### src/rtl/uart_pkg.sv
`default_nettype none
// ============================================================================
//  Module   : uart_pkg
//  Purpose  : Definitions shared by the UART receiver and transmitter:
//             the receiver state encoding, the frame data width, the default
//             bit period and a parity helper.
//  Contents : DATA_BITS            - data bits per frame
//             CLKS_PER_BIT_DEFAULT - clk cycles per bit (40 MHz / 115200)
//             uart_state_e         - receiver FSM states
//             parity_ok()          - parity bit check (even or odd)
//  Revision : 1.0 - initial release
// ============================================================================
package uart_pkg;

  localparam int DATA_BITS            = 8;
  localparam int CLKS_PER_BIT_DEFAULT = 347;

  typedef enum logic [2:0] {
    IDLE   = 3'd0,
    START  = 3'd1,
    DATA   = 3'd2,
    PARITY = 3'd3,
    STOP   = 3'd4,
    BREAK  = 3'd5
  } uart_state_e;

  // The data bits and the parity bit together must hold an odd number of
  // ones when odd=1, or an even number when odd=0.
  function automatic logic parity_ok(input logic [DATA_BITS-1:0] data,
                                     input logic                 par_bit,
                                     input logic                 odd);
    return (((^data) ^ par_bit) == odd);
  endfunction

endpackage
`default_nettype wire

### src/rtl/uart_rx_frontend_if.sv
`default_nettype none
// ============================================================================
//  Module   : uart_rx_frontend_if
//  Purpose  : Receive-byte handshake between the UART receiver and the
//             fabric that consumes received commands.
//  Signals  : rx_data    - received byte, stable while rx_valid=1
//             rx_valid   - byte available, held until consumed
//             rx_ready   - consumer accepts when rx_valid && rx_ready
//             frame_err  - one-cycle pulse, stop bit sampled low
//             overrun    - one-cycle pulse, byte lost to a full register
//             parity_err - one-cycle pulse (only with UART_RX_PARITY_EN)
//  Modports : master - receiver side, slave - consumer side
//  Config   : UART_RX_PARITY_EN adds parity_err
//  Revision : 1.0 - initial release
// ============================================================================
interface uart_rx_frontend_if;

  logic [uart_pkg::DATA_BITS-1:0] rx_data;
  logic                           rx_valid;
  logic                           rx_ready;
  logic                           frame_err;
  logic                           overrun;
`ifdef UART_RX_PARITY_EN
  logic                           parity_err;
`endif

  modport master (
    output rx_data,
    output rx_valid,
    output frame_err,
    output overrun,
`ifdef UART_RX_PARITY_EN
    output parity_err,
`endif
    input  rx_ready
  );

  modport slave (
    input  rx_data,
    input  rx_valid,
    input  frame_err,
    input  overrun,
`ifdef UART_RX_PARITY_EN
    input  parity_err,
`endif
    output rx_ready
  );

endinterface
`default_nettype wire

### src/rtl/uart_rx_sync.sv
`default_nettype none
// ============================================================================
//  Module   : uart_rx_sync
//  Purpose  : Two-flop synchronizer for the asynchronous serial line plus a
//             falling-edge pulse on the synchronized signal.
//  Ports    : clk        - system clock
//             rst        - asynchronous active-low reset (flops reset to 1)
//             i_rxd      - raw serial line, idle high
//             o_rxd_sync - synchronized line (2-cycle latency)
//             o_rxd_fall - one-cycle pulse on a synchronized high->low edge
//  Revision : 1.0 - initial release
// ============================================================================
module uart_rx_sync (
  input  wire logic clk,
  input  wire logic rst,
  input  wire logic i_rxd,
  output logic      o_rxd_sync,
  output logic      o_rxd_fall
);

  logic       r_meta;
  logic       r_sync;
  logic       r_sync_d;
  logic [1:0] r_fill;
  logic       r_armed;

  // The synchronizer flops come out of reset high, so a line that is
  // already low at release would otherwise look like a fresh falling edge.
  // r_fill tracks when r_sync holds a real line sample; edges are only
  // reported after the line has genuinely been seen high.
  always_ff @(posedge clk or negedge rst) begin
    if (!rst) begin
      r_meta   <= 1'b1;
      r_sync   <= 1'b1;
      r_sync_d <= 1'b1;
      r_fill   <= 2'b00;
      r_armed  <= 1'b0;
    end else begin
      r_meta   <= i_rxd;
      r_sync   <= r_meta;
      r_sync_d <= r_sync;
      r_fill   <= {r_fill[0], 1'b1};
      if (r_fill[1] && r_sync) begin
        r_armed <= 1'b1;
      end
    end
  end

  assign o_rxd_sync = r_sync;
  assign o_rxd_fall = r_armed & r_sync_d & ~r_sync;

endmodule
`default_nettype wire

### src/rtl/uart_rx_frontend.sv
`default_nettype none
// ============================================================================
//  Module   : uart_rx_frontend
//  Purpose  : UART receiver for the USB-RS232 link. Recovers 8N1 frames
//             (8E1/8O1 with parity enabled), holds each byte in a
//             valid/ready register and pulses framing / overrun errors.
//  Params   : CLKS_PER_BIT - clk cycles per bit, 8..4095
//             MSB_FIRST    - 0: first data bit is bit 0, 1: it is bit 7
//             PARITY_ODD   - 0: even, 1: odd (only with UART_RX_PARITY_EN)
//  Ports    : clk           - system clock
//             rst           - asynchronous active-low reset
//             usb_rs232_rxd - serial line, idle high, asynchronous
//             rx_if         - received-byte handshake (master modport)
//  Config   : `define UART_RX_PARITY_EN adds a parity bit between the data
//             and the stop bit, plus the parity_err pulse.
//  Revision : 1.0 - initial release
// ============================================================================
module uart_rx_frontend
  import uart_pkg::*;
#(
  parameter int CLKS_PER_BIT = CLKS_PER_BIT_DEFAULT,
  parameter int MSB_FIRST    = 0
`ifdef UART_RX_PARITY_EN
  ,
  parameter int PARITY_ODD   = 0
`endif
) (
  input  wire logic          clk,
  input  wire logic          rst,
  input  wire logic          usb_rs232_rxd,
  uart_rx_frontend_if.master rx_if
);

  localparam int                 c_cnt_w     = $clog2(CLKS_PER_BIT);
  localparam int                 c_idx_w     = $clog2(DATA_BITS);
  localparam logic [c_cnt_w-1:0] c_half_load = c_cnt_w'(CLKS_PER_BIT / 2 - 1);
  localparam logic [c_cnt_w-1:0] c_full_load = c_cnt_w'(CLKS_PER_BIT - 1);
  localparam logic [c_idx_w-1:0] c_last_idx  = c_idx_w'(DATA_BITS - 1);

  generate
    if (CLKS_PER_BIT < 8 || CLKS_PER_BIT > 4095) begin : g_bad_clks_per_bit
      $error("uart_rx_frontend: CLKS_PER_BIT must be within 8..4095");
    end
  endgenerate

  // --------------------------------------------------------------------------
  // Line conditioning
  // --------------------------------------------------------------------------
  logic w_rxd_sync;
  logic w_rxd_fall;

  uart_rx_sync u_sync (
    .clk        (clk),
    .rst        (rst),
    .i_rxd      (usb_rs232_rxd),
    .o_rxd_sync (w_rxd_sync),
    .o_rxd_fall (w_rxd_fall)
  );

  // --------------------------------------------------------------------------
  // Receive state and datapath registers
  // --------------------------------------------------------------------------
  uart_state_e              r_state;
  uart_state_e              w_state_next;
  logic [c_cnt_w-1:0]       r_cnt;
  logic [c_idx_w-1:0]       r_bit_idx;
  logic [DATA_BITS-1:0]     r_shift;
  logic [DATA_BITS-1:0]     w_shift_next;
  logic                     w_cnt_zero;

  // Control strobes from the next-state logic
  logic w_load_half;
  logic w_load_full;
  logic w_bit_clr;
  logic w_shift_en;
  logic w_byte_done;
  logic w_frame_bad;

  // Output holding registers
  logic [DATA_BITS-1:0] r_rx_data;
  logic                 r_rx_valid;
  logic                 r_frame_err;
  logic                 r_overrun;

`ifdef UART_RX_PARITY_EN
  logic r_par_bit;
  logic r_parity_err;
  logic w_par_sample;
  logic w_par_bad;
`endif

  assign w_cnt_zero = (r_cnt == '0);

  // Bit placement: the shift direction decides whether the first data bit
  // lands in bit 0 or bit 7 once all eight samples are in.
  generate
    if (MSB_FIRST != 0) begin : g_msb_first
      assign w_shift_next = {r_shift[DATA_BITS-2:0], w_rxd_sync};
    end else begin : g_lsb_first
      assign w_shift_next = {w_rxd_sync, r_shift[DATA_BITS-1:1]};
    end
  endgenerate

  // --------------------------------------------------------------------------
  // FSM state register
  // --------------------------------------------------------------------------
  always_ff @(posedge clk or negedge rst) begin
    if (!rst) begin
      r_state <= IDLE;
    end else begin
      r_state <= w_state_next;
    end
  end

  // --------------------------------------------------------------------------
  // FSM next state and control strobes
  // --------------------------------------------------------------------------
  always_comb begin
    w_state_next = r_state;
    w_load_half  = 1'b0;
    w_load_full  = 1'b0;
    w_bit_clr    = 1'b0;
    w_shift_en   = 1'b0;
    w_byte_done  = 1'b0;
    w_frame_bad  = 1'b0;
`ifdef UART_RX_PARITY_EN
    w_par_sample = 1'b0;
    w_par_bad    = 1'b0;
`endif

    case (r_state)
      IDLE: begin
        // Half a bit period puts every later sample at mid-bit.
        if (w_rxd_fall) begin
          w_load_half  = 1'b1;
          w_state_next = START;
        end
      end

      START: begin
        if (w_cnt_zero) begin
          if (!w_rxd_sync) begin
            w_load_full  = 1'b1;
            w_bit_clr    = 1'b1;
            w_state_next = DATA;
          end else begin
            // Line already back high at mid start bit: a glitch.
            w_state_next = IDLE;
          end
        end
      end

      DATA: begin
        if (w_cnt_zero) begin
          w_shift_en  = 1'b1;
          w_load_full = 1'b1;
          if (r_bit_idx == c_last_idx) begin
`ifdef UART_RX_PARITY_EN
            w_state_next = PARITY;
`else
            w_state_next = STOP;
`endif
          end
        end
      end

      PARITY: begin
`ifdef UART_RX_PARITY_EN
        if (w_cnt_zero) begin
          w_par_sample = 1'b1;
          w_load_full  = 1'b1;
          w_state_next = STOP;
        end
`else
        w_state_next = IDLE;
`endif
      end

      STOP: begin
        if (w_cnt_zero) begin
          if (!w_rxd_sync) begin
            // Bad stop bit: drop the byte and wait out a held-low line.
            w_frame_bad  = 1'b1;
            w_state_next = BREAK;
          end else begin
            w_state_next = IDLE;
`ifdef UART_RX_PARITY_EN
            if (!parity_ok(r_shift, r_par_bit, 1'(PARITY_ODD))) begin
              w_par_bad = 1'b1;
            end else begin
              w_byte_done = 1'b1;
            end
`else
            w_byte_done = 1'b1;
`endif
          end
        end
      end

      BREAK: begin
        if (w_rxd_sync) begin
          w_state_next = IDLE;
        end
      end

      default: begin
        w_state_next = IDLE;
      end
    endcase
  end

  // --------------------------------------------------------------------------
  // Bit timer, bit index and shift register
  // --------------------------------------------------------------------------
  always_ff @(posedge clk or negedge rst) begin
    if (!rst) begin
      r_cnt     <= '0;
      r_bit_idx <= '0;
      r_shift   <= '0;
    end else begin
      if (w_load_half) begin
        r_cnt <= c_half_load;
      end else if (w_load_full) begin
        r_cnt <= c_full_load;
      end else if (!w_cnt_zero) begin
        r_cnt <= r_cnt - 1'b1;
      end

      if (w_bit_clr) begin
        r_bit_idx <= '0;
      end else if (w_shift_en) begin
        r_bit_idx <= r_bit_idx + 1'b1;
      end

      if (w_shift_en) begin
        r_shift <= w_shift_next;
      end
    end
  end

`ifdef UART_RX_PARITY_EN
  always_ff @(posedge clk or negedge rst) begin
    if (!rst) begin
      r_par_bit    <= 1'b0;
      r_parity_err <= 1'b0;
    end else begin
      if (w_par_sample) begin
        r_par_bit <= w_rxd_sync;
      end
      r_parity_err <= w_par_bad;
    end
  end

  assign rx_if.parity_err = r_parity_err;
`endif

  // --------------------------------------------------------------------------
  // Holding register and error pulses
  // --------------------------------------------------------------------------
  // A completed byte may overwrite the register only if it is empty or being
  // consumed on this same edge; otherwise the new byte is the one dropped.
  // frame_err and byte completion come from exclusive STOP branches, so
  // frame_err and overrun can never coincide.
  always_ff @(posedge clk or negedge rst) begin
    if (!rst) begin
      r_rx_data   <= '0;
      r_rx_valid  <= 1'b0;
      r_frame_err <= 1'b0;
      r_overrun   <= 1'b0;
    end else begin
      r_frame_err <= w_frame_bad;
      r_overrun   <= 1'b0;
      if (w_byte_done) begin
        if (!r_rx_valid || rx_if.rx_ready) begin
          r_rx_data  <= r_shift;
          r_rx_valid <= 1'b1;
        end else begin
          r_overrun  <= 1'b1;
        end
      end else if (r_rx_valid && rx_if.rx_ready) begin
        r_rx_valid <= 1'b0;
      end
    end
  end

  assign rx_if.rx_data   = r_rx_data;
  assign rx_if.rx_valid  = r_rx_valid;
  assign rx_if.frame_err = r_frame_err;
  assign rx_if.overrun   = r_overrun;

endmodule
`default_nettype wire
### src/flat_wrapper.sv
// flat-port wrapper written by rule: the top's interface ports become plain ports
module uart_rx_frontend_flat import uart_pkg::*;
#(
  parameter int CLKS_PER_BIT = CLKS_PER_BIT_DEFAULT,
  parameter int MSB_FIRST    = 0

)
  (clk, rst, usb_rs232_rxd, rx_if_rx_data, rx_if_rx_valid, rx_if_frame_err, rx_if_overrun, rx_if_rx_ready);
  uart_rx_frontend_if rx_if_i ();
  input  wire logic clk;
  input  wire logic rst;
  input  wire logic usb_rs232_rxd;
  output wire logic [$bits(rx_if_i.rx_data)-1:0] rx_if_rx_data;
  output wire logic [$bits(rx_if_i.rx_valid)-1:0] rx_if_rx_valid;
  output wire logic [$bits(rx_if_i.frame_err)-1:0] rx_if_frame_err;
  output wire logic [$bits(rx_if_i.overrun)-1:0] rx_if_overrun;
  input wire logic [$bits(rx_if_i.rx_ready)-1:0] rx_if_rx_ready;
  assign rx_if_rx_data = rx_if_i.rx_data;
  assign rx_if_rx_valid = rx_if_i.rx_valid;
  assign rx_if_frame_err = rx_if_i.frame_err;
  assign rx_if_overrun = rx_if_i.overrun;
  assign rx_if_i.rx_ready = rx_if_rx_ready;
  uart_rx_frontend #(.CLKS_PER_BIT(CLKS_PER_BIT), .MSB_FIRST(MSB_FIRST)) u_core (.clk(clk), .rst(rst), .usb_rs232_rxd(usb_rs232_rxd), .rx_if(rx_if_i));
endmodule
### config.mk
export PLATFORM = ihp-sg13g2
export DESIGN_NAME = uart_rx_frontend_flat
export DESIGN_NICKNAME = d
export VERILOG_FILES = /design/src/rtl/uart_pkg.sv /design/src/rtl/uart_rx_frontend_if.sv /design/src/rtl/uart_rx_sync.sv /design/src/rtl/uart_rx_frontend.sv /design/src/flat_wrapper.sv
export SDC_FILE = /design/constraint.sdc
export NUM_CORES = 1
export LEC_CHECK = 0
export ABC_AREA = 0
export BUFFER_PORTS_ARGS = -buffer_cell sg13g2_buf_2
export CELL_PAD_IN_SITES_DETAIL_PLACEMENT = 0
export CELL_PAD_IN_SITES_GLOBAL_PLACEMENT = 1
export CORE_ASPECT_RATIO = 1.25
export CORE_MARGIN = 20
export CORE_UTILIZATION = 43
export CTS_CLUSTER_SIZE = 5
export DETAILED_ROUTE_END_ITERATION = 12
export HOLD_SLACK_MARGIN = 0.1
export PLACE_DENSITY = 0.79
export SLEW_MARGIN = 10
export SYNTH_ARGS = -nofsm -noshare
export SYNTH_HDL_FRONTEND = slang
export SYNTH_SLANG_ARGS = --single-unit
export TNS_END_PERCENT = 50
### constraint.sdc
create_clock -name clk -period 1.37 [get_ports clk]
set_input_delay 0.274 -clock clk [delete_from_list [all_inputs] [get_ports clk]]
set_output_delay 0.274 -clock clk [all_outputs]
set_load 0.01 [all_outputs]
==> results of run 1 <==
registers in the layout (all words and copies together) (netlist names):
signal	cells
u_core.rx_if.frame_err	1
u_core.rx_if.rx_valid	1
u_core.r_cnt	9
u_core.rx_if.overrun	1
u_core.u_sync.r_sync_d	1
u_core.r_bit_idx	3
u_core.u_sync.r_meta	1
u_core.r_shift	8
u_core.r_state	3
u_core.u_sync.o_rxd_sync	1
u_core.rx_if.rx_data	8
u_core.u_sync.r_fill	2
u_core.u_sync.r_armed	1
cells in the mapped netlist:
cell | instances | area, sq um
buf_1 | 3 | 21.77
nand3_1 | 3 | 27.22
nor2_2 | 1 | 10.89
buf_4 | 1 | 14.52
nand2_1 | 10 | 72.58
buf_8 | 1 | 23.59
nor4_1 | 3 | 32.66
and2_1 | 1 | 9.072
a21oi_1 | 5 | 45.36
and4_1 | 1 | 14.52
xnor2_1 | 1 | 14.52
nor2_1 | 8 | 58.06
nor3_2 | 1 | 16.33
nand2b_1 | 7 | 63.50
xor2_1 | 1 | 14.52
nor4_2 | 1 | 21.77
or4_1 | 1 | 14.52
a21o_1 | 2 | 25.40
mux2_1 | 18 | 326.6
nor2b_1 | 2 | 18.14
tiehi | 1 | 7.258
nand3b_1 | 2 | 25.40
inv_1 | 5 | 27.22
o21ai_1 | 12 | 108.9
nor3_1 | 6 | 54.43
dfrbpq_1 | 40 | 1960
a22oi_1 | 1 | 10.85
and3_1 | 1 | 12.70
or3_1 | 2 | 25.40
nand4_1 | 5 | 54.43
or2_1 | 1 | 9.072
layout make-up:
type / instances / area share
tie: 1 / 0.002111
sequential: 40 / 0.5699
multi-input combinational: 96 / 0.3161
timing repair buffer: 25 / 0.06596
clock buffer: 9 / 0.03799
inverter: 5 / 0.007916
through the flow:
stage,power [mW],cells
floorplan,2.049,147
global placement,2.109,167
detailed placement,2.122,167
CTS,2.595,176
global route,2.675,176
finish,2.575,176
kinds of logic after synthesis:
logic type,after synthesis
AO/OA/AOI/OAI,20
XOR/XNOR,2
buffers and inverters,10
flip-flops,40
multiplexers,18
other,1
AND/OR/NAND/NOR,56
power groups by stage:
stage	combinational, mW	sequential (mW)	clock, mW
after floorplan	0.215	1.83	0
final	0.263	1.84	0.470
after global placement	0.261	1.85	0
after CTS	0.265	1.84	0.489
after detailed placement	0.262	1.86	0
after global routing	0.299	1.85	0.527
critical path: stages (launching register included):
cell and delay [ps]:
dfrbpq_1 230, or3_1 240, nor3_2 140, and3_1 280, mux2_1 210
layer usage:
layer   share of wire  up-vias  wire length (um)  global-route usage
Metal1              -      612                 -                   -
Metal2           0.59      508              2548              0.1209
Metal3           0.40       10              1721             0.05660
Metal4          0.011        0                48                   0
Metal5              0        -                 0                   0
final timing paths:
kind	from	end	slack, ps	cells after the start
max	u_core.r_cnt[0]	u_core.rx_if.rx_data[6]	160	4
min	usb_rs232_rxd	u_core.u_sync.r_meta	150	2
max reg2reg	u_core.r_cnt[0]	u_core.rx_if.rx_data[6]	160	4
min reg2reg	u_core.u_sync.r_fill[0]	u_core.u_sync.r_fill[1]	190	0
max in group asynchronous	rst	u_core.r_state[0]	710	3
min in group asynchronous	rst	u_core.r_cnt[4]	290	1
==> impl_metrics.csv, run 1 <==
group,metric,value,unit
min_path,hold_path.class,"input pin to flop",
power_and_ir_drop,ir_drop,4.943,mV
setup_path,cp_max_fo,8,
detailed_routing,ant_nets,0,
cells_and_area,antenna_cells,0,
timing,final-setup-viol-count,0,
power_and_ir_drop,p_sw_frac,0.1803,
floorplan,die-height,135.6,um
clock_tree,cts-root-buf,"buf_4",
power_and_ir_drop,powerDensity,749.0,nW/um^2
logic_synthesis,syn_nets,151,
logic_synthesis,synth_xor_area_frac,0.009243,
floorplan,ioPinCount,15,
clock_tree,cts_setup_buffers,0,
logic_synthesis,synthSimpleGateAreaFrac,0.1722,
placement,postPlaceCellArea,3308,sq um
logic_synthesis,syn_avg_cell_area,21.37,sq um
grt,grt_pass1_wl,6940,um
logic_synthesis,synth_cells,147,
floorplan,start_util,0.4565,
grt,grt_remaining_overflow,0,
timing,fin_skew,3.484,ps
timing,drv_fanout,0,
outcome,status,"completed",
timing,rsz0062_at_grt,"no",
power_and_ir_drop,total_leakage_power,236.3,nW
floorplan,die-width,116.4,um
clock_tree,cts_buffer_depth,2,
logic_synthesis,yosys_warnings,1,
power_and_ir_drop,p_int,2.111,mW
floorplan,row_count,24,
clock_tree,clkTransAtPathRegs,40,ps
clock_tree,clock_latency,220,ps
timing,min_period,1209,ps
floorplan,core,6880,sq um
floorplan,die_area,15780,sq um
logic_synthesis,synth_comb_area_leader,"simple AND/OR/NAND/NOR gates",
power_and_ir_drop,power.switching,0.4644,mW
cells_and_area,fin_nets,182,
detailed_routing,routedWlPerCell,24.53,um
logic_synthesis,synth_compound_area_frac,0.06065,
grt,grt_max_degree,9,
timing,post-route-period-util,0.8825,
clock_tree,cts_inserted_buffers,9,
cells_and_area,seq_area,1960,sq um
clock_tree,htree_levels,3,
setup_path,crit_required,1480,ps
timing,worst_pin_slew,262.6,ps
cells_and_area,post-route-util,0.4997,
setup_path,crit_type,"flop to flop",
timing,hold_viol_final,0,
power_and_ir_drop,power_frac_comb,0.102,
timing,maxSlewViolCount,0,
detailed_routing,dr.pass1.iters,4,
placement,io_buffers,14,
clock_tree,cts.sinks,40,
detailed_routing,first_iter_violations,61,
placement,gp_congestion,0.5098,
timing,tns,0,ps
setup_path,cp-end-kind,"flop",
power_and_ir_drop,clockPowerShare,0.182,
clock_tree,cts_resized,0,
job,maxCapViolations,0,
cells_and_area,final_cell_mix,"40 x dfrbpq_1, 18 x mux2_1, 16 x buf_2",
cells_and_area,final_area,3438,sq um
cells_and_area,multi_input_area,1087,sq um
floorplan,tap_cells,0,
timing,max_clock_freq,827.1,MHz
power_and_ir_drop,p_seq_frac,0.715,
logic_synthesis,ys_ff_latch,40,
timing,relSlewSlack,0.8953,
detailed_routing,vias_per_cell,6.420,
grt,antenna_found_initial,0,
placement,pre_cts_ws,159.0,ps
detailed_routing,drc,0,
cells_and_area,final_layout_size_suffix_gt1_frac,0.1648,
timing,setup_ws,161.0,ps
cells_and_area,final_common_cell,"dfrbpq_1",
logic_synthesis,synthMuxAreaShare,0.1040,
cells_and_area,fill_cells,365,
detailed_routing,vias,1130,
setup_path,cp.arrival,1310,ps
logic_synthesis,yosysUniqueCellTypes,31,
clock_tree,cts_tree,"done",
detailed_routing,wl,4317,um
grt,first_global_vias,1141,
cells_and_area,syn2layout_area_growth,9.474,%
logic_synthesis,synth-seq-area-share,0.6239,
logic_synthesis,netlist_area,3141,sq um
timing,holdWs,154.3,ps
grt,track_usage,0.04195,
clock_tree,ctsHoldBuffers,0,
setup_path,crit_path_start_kind,"flop",
placement,hpwl,3307,um
No activity file was read; power rests on OpenSTA's default activity.
==> run 2, diff against run 1 <==
--- a/config.mk
+++ b/config.mk
@@ -19,5 +19,6 @@
 export SLEW_MARGIN = 10
 export SYNTH_ARGS = -nofsm -noshare
 export SYNTH_HDL_FRONTEND = slang
+export SYNTH_HIERARCHICAL = 1
 export SYNTH_SLANG_ARGS = --single-unit
 export TNS_END_PERCENT = 50
==> impl_metrics.csv, run 2 <==
group,metric,value,unit
clock_tree,clkTransAtPathRegs,40,ps
logic_synthesis,ys_ff_latch,40,
detailed_routing,first_iter_violations,120,
clock_tree,ctsHoldBuffers,0,
detailed_routing,routedWlPerCell,25.92,um
clock_tree,clock_latency,220,ps
setup_path,crit_chain,"or4_1 -> or3_1 -> nor2_2 -> buf_4 -> mux2_1",
floorplan,die-height,134.9,um
floorplan,die-width,115.9,um
placement,io_buffers,14,
timing,hold_viol_final,0,
setup_path,crit_path_start_kind,"flop",
grt,grt_remaining_overflow,0,
setup_path,cp_max_fo,8,
clock_tree,cts_inserted_buffers,9,
setup_path,critical_path.slowest_cell,"or4_1",
floorplan,start_util,0.4528,
cells_and_area,largest_register,"u_core/r_cnt",
cells_and_area,fill_cells,386,
clock_tree,cts_buffer_depth,2,
clock_tree,cts-root-buf,"buf_4",
cells_and_area,antenna_cells,0,
setup_path,crit_type,"flop to flop",
power_and_ir_drop,powerDensity,756.1,nW/um^2
detailed_routing,wl,4432,um
logic_synthesis,synthFlopType,"dfrbpq_1",
timing,min_period,1244,ps
timing,setup_ws,125.8,ps
clock_tree,cts_resized,0,
logic_synthesis,yosysUniqueCellTypes,31,
clock_tree,cts_tree,"done",
timing,worst_pin_slew,216.2,ps
logic_synthesis,synth_cells,138,
timing,tns,0,ps
setup_path,r2r_slack,130,ps
logic_synthesis,post-synth-top-count-cell,"dfrbpq_1",
cells_and_area,largest_register_ffs,9,
logic_synthesis,synth_common_cells,"40 x dfrbpq_1, 17 x mux2_1, 11 x o21ai_1",
detailed_routing,vias,1147,
cells_and_area,final_common_cell,"dfrbpq_1",
detailed_routing,vias_per_cell,6.708,
logic_synthesis,ys_top_cells_by_area,"dfrbpq_1 63%, mux2_1 10%, o21ai_1 3.2%, a21oi_1 2.3%, nor3_1 1.8%",
floorplan,row_count,24,
placement,hpwl,3301,um
setup_path,crit_required,1470,ps
detailed_routing,dr.pass1.iters,4,
detailed_routing,ant_nets,0,
power_and_ir_drop,ir_drop,7.301,mV
setup_path,cp_slowest_stage_delay,270,ps
cells_and_area,final_layout_size_suffix_gt1_frac,0.1871,
timing,fin_skew,2.816,ps
job,maxCapViolations,0,
timing,relSlewSlack,0.9138,
cells_and_area,final_cell_mix,"40 x dfrbpq_1, 17 x mux2_1, 15 x buf_2",
floorplan,ioPinCount,15,
timing,final-setup-viol-count,0,
grt,grt_pass1_wl,7293,um
logic_synthesis,synth_top_area_frac,0.6331,
logic_synthesis,yosys_warnings,5,
timing,max_clock_freq,803.7,MHz
min_path,hold_path.class,"input pin to flop",
logic_synthesis,netlist_area,3095,sq um
logic_synthesis,syn_nets,142,
floorplan,core,6837,sq um
placement,gp_congestion,0.4772,
setup_path,cp.arrival,1350,ps
timing,drv_fanout,0,
outcome,status,"completed",
timing,maxSlewViolCount,0,
timing,post-route-period-util,0.9082,
grt,antenna_found_initial,0,
cells_and_area,syn2layout_area_growth,9.789,%
logic_synthesis,synth-seq-area-share,0.6331,
floorplan,tap_cells,0,
clock_tree,cts.sinks,40,
logic_synthesis,syn_avg_cell_area,22.43,sq um
setup_path,cp-end-kind,"flop",
logic_synthesis,netlist.top_cell.by_area,"dfrbpq_1",
grt,first_global_vias,1171,
detailed_routing,drc,0,
floorplan,die_area,15630,sq um
cells_and_area,fin_nets,177,
clock_tree,cts_setup_buffers,0,
clock_tree,htree_levels,3,
placement,pre_cts_ws,139.2,ps
grt,track_usage,0.04389,
grt,grt_max_degree,9,
power_and_ir_drop,total_leakage_power,230.8,nW
timing,rsz0062_at_grt,"no",
[run 2: cell types whose count changed after synthesis, moves of 2 or more]
cell and change:
a21oi_1 +3, buf_1 -3, buf_2 +3, nand2_1 -8, nand2b_1 -3, nand3_1 +2, nor2_1 -2
[run 2: final timing paths]
check / from / end / cells past startpoint
setup / recovery: u_core/r_cnt[0] / u_core/r_shift[7] / 5
hold / removal: usb_rs232_rxd / u_core/u_sync/r_meta / 2
hold reg to reg: u_core/u_sync/r_meta / u_core/u_sync/o_rxd_sync / 0
min in group asynchronous: rst / u_core/r_cnt[8] / 1
max in group asynchronous: rst / u_core/r_cnt[0] / 2
setup reg to reg: u_core/r_cnt[0] / u_core/r_shift[7] / 5
[run 2: kinds of logic after synthesis]
kind of cell / synth area share
buffers and inverters: 0.03810
other: 0.002345
XOR/XNOR: 0.01876
flip-flops: 0.6331
multiplexers: 0.1061
AND/OR/NAND/NOR: 0.1419
AO/OA/AOI/OAI: 0.05979
[run 2: layer usage]
layer   up-vias  global-route usage  wire length, um
Metal1      587                   -                -
Metal2      523              0.1231             2586
Metal3       37             0.06149             1730
Metal4        0           0.0003150              115
Metal5        -                   0                0
[run 2: power breakdown]
part	internal, mW	switching (mW)
Sequential	1.76	0.0800
Clock	0.240	0.232
Combinational	0.124	0.136
[run 2: stage by stage]
stage	instances	hold slack [ps]	util	cell area, sq um	total power, mW
after floorplan	138	183.6	-	3095	2.031
after global routing	171	136.4	0.4971	3398	2.665
after global placement	162	186.0	0.4780	3268	2.081
after detailed placement	162	187.7	0.4780	3268	2.109
after CTS	171	148.6	0.4971	3398	2.585
final	171	160.0	0.4971	3398	2.570
[run 2: final cells by class]
class                      instances  area, sq um  share of cell area
clock buffer                       9        130.6             0.03844
inverter                           6        38.10             0.01121
timing repair buffer              30        252.2             0.07421
multi-input combinational         85         1011              0.2974
sequential                        40         1960              0.5766
tie                                1        7.258            0.002136
[run 2: critical path: cells and delay by family (launching register included)]
kind                   cells  cell delay (ps)
multiplexers               1              170
buffers and inverters      1              140
AND/OR/NAND/NOR            3              590
flip-flops                 1              220
==> run 3, diff against run 2 <==
--- a/config.mk
+++ b/config.mk
@@ -11,11 +11,11 @@
 export CELL_PAD_IN_SITES_GLOBAL_PLACEMENT = 1
 export CORE_ASPECT_RATIO = 1.25
 export CORE_MARGIN = 20
-export CORE_UTILIZATION = 43
+export CORE_UTILIZATION = 45
 export CTS_CLUSTER_SIZE = 5
 export DETAILED_ROUTE_END_ITERATION = 12
 export HOLD_SLACK_MARGIN = 0.1
-export PLACE_DENSITY = 0.79
+export PLACE_DENSITY = 0.82
 export SLEW_MARGIN = 10
 export SYNTH_ARGS = -nofsm -noshare
 export SYNTH_HDL_FRONTEND = slang
==> constraint.sdc (replaced) <==
create_clock -name clk -period 1.37 [get_ports clk]
set_input_delay 0.274 -clock clk [delete_from_list [all_inputs] [get_ports clk]]
set_output_delay 0.274 -clock clk [all_outputs]
set_load 0.05 [all_outputs]
==> impl_metrics.csv, run 3 (same netlist as run 2, synthesis figures left out) <==
group,metric,value,unit
grt,antenna_found_initial,0,
grt,first_global_vias,1118,
cells_and_area,final_cell_mix,"40 x dfrbpq_1, 18 x buf_2, 17 x mux2_1",
clock_tree,cts_tree,"done",
outcome,status,"completed",
detailed_routing,dr.pass1.iters,4,
clock_tree,cts.sinks,40,
clock_tree,clkTransAtPathRegs,40,ps
grt,track_usage,0.04388,
clock_tree,cts-root-buf,"buf_4",
timing,min_period,1223,ps
power_and_ir_drop,ir_drop,4.591,mV
timing,drv_fanout,0,
floorplan,core,6427,sq um
placement,dp.cells,162,
floorplan,die-height,132.7,um
floorplan,start_util,0.4816,
power_and_ir_drop,total_leakage_power,207.8,nW
cells_and_area,final_common_cell,"dfrbpq_1",
timing,final-setup-viol-count,0,
cells_and_area,fin_nets,177,
grt,grt_max_degree,9,
grt,grt_remaining_overflow,0,
detailed_routing,first_iter_violations,80,
timing,tns,0,ps
detailed_routing,ant_nets,0,
setup_path,cp-end-kind,"flop",
detailed_routing,wl_metal4,84,um
floorplan,ioPinCount,15,
setup_path,cp_max_fo,6,
detailed_routing,drc,0,
min_path,hold_path.class,"input pin to flop",
clock_tree,cts_inserted_buffers,9,
timing,worst_pin_slew,222.6,ps
clock_tree,htree_levels,3,
clock_tree,clock_latency,220,ps
placement,gp_congestion,0.4718,
timing,fin_skew,2.155,ps
setup_path,crit_required,1470,ps
clock_tree,cts_setup_buffers,0,
setup_path,crit_path_start_kind,"flop",
floorplan,die_area,15150,sq um
detailed_routing,top_layer,"Metal4",
detailed_routing,vias_per_cell,6.345,
placement,hpwl,3314,um
detailed_routing,wl_metal2,2582,um
cells_and_area,antenna_cells,0,
cells_and_area,syn2layout_area_growth,9.730,%
clock_tree,ctsHoldBuffers,0,
cells_and_area,largest_register,"u_core/r_cnt",
cells_and_area,post-route-util,0.5285,
setup_path,crit_type,"flop to flop",
floorplan,row_count,23,
power_and_ir_drop,powerDensity,753.0,nW/um^2
cells_and_area,largest_register_ffs,9,
clock_tree,cts_buffer_depth,2,
floorplan,die-width,114.2,um
timing,hold_viol_final,0,
detailed_routing,dr_wl_metal3,1701,um
detailed_routing,vias,1085,
placement,io_buffers,14,
timing,relSlewSlack,0.9112,
grt,grt_pass1_wl,6940,um
detailed_routing,routedWlPerCell,25.55,um
job,maxCapViolations,0,
clock_tree,cts_resized,0,
timing,maxSlewViolCount,0,
floorplan,tap_cells,0,
cells_and_area,layout.cells.non_filler,171,
timing,max_clock_freq,817.4,MHz
timing,post-route-period-util,0.8930,
timing,rsz0062_at_grt,"no",
cells_and_area,final_layout_size_suffix_gt1_frac,0.1988,
detailed_routing,wl,4369,um
setup_path,cp.arrival,1320,ps
run 3: path summary, 6_finish.rpt:
check                                   startpoint                      end  slack [ps]  depth (start not counted)
min in group asynchronous                      rst        u_core/r_state[0]         290                          1
max                                u_core/r_cnt[4]          u_core/r_cnt[3]         150                          5
max in group asynchronous                      rst      u_core/r_bit_idx[2]         740                          3
min                                  usb_rs232_rxd     u_core/u_sync/r_meta         160                          2
max reg2reg                        u_core/r_cnt[4]          u_core/r_cnt[3]         150                          5
min reg2reg                u_core/u_sync/r_fill[0]  u_core/u_sync/r_fill[1]         200                          0
run 3: stage by stage:
step | hold slack (ps) | total power [mW] | setup WS (ps) | cell area (sq um)
floorplan | 183.6 | 2.031 | 161.8 | 3095
global placement | 186.7 | 2.075 | 183.7 | 3266
detailed placement | 188.0 | 2.101 | 157.4 | 3266
CTS | 144.7 | 2.577 | 140.5 | 3397
global route | 132.1 | 2.663 | 82.38 | 3397
finish | 155.9 | 2.558 | 146.7 | 3397
run 3: final cells by class:
| type | instances | area [sq um] |
|---|---|---|
| Sequential cell | 40 | 1960 |
| Inverter | 6 | 38.10 |
| Tie cell | 1 | 7.258 |
| Timing Repair Buffer | 30 | 250.4 |
| Multi-Input combinational cell | 85 | 1011 |
| Clock buffer | 9 | 130.6 |
| Fill cell | 342 | 3030 |
run 3: critical path, cell delays in order (launching register included):
cell and delay [ps]:
dfrbpq_1 220, or4_2 280, or3_1 170, buf_1 130, a21oi_1 200, o21ai_1 100
run 3: power breakdown:
| group | switching (mW) | total, mW | internal, mW |
|---|---|---|---|
| clock | 0.232 | 0.472 | 0.240 |
| sequential | 0.0784 | 1.84 | 1.76 |
| combinational | 0.125 | 0.250 | 0.125 |
| total | 0.435 | 2.56 | 2.12 |
run 3: metal layers:
metal / up-vias / GRT usage
Metal1: 591 / -
Metal2: 474 / 0.1172
Metal3: 20 / 0.06366
Metal4: 0 / 0.0003109
Metal5: - / 0
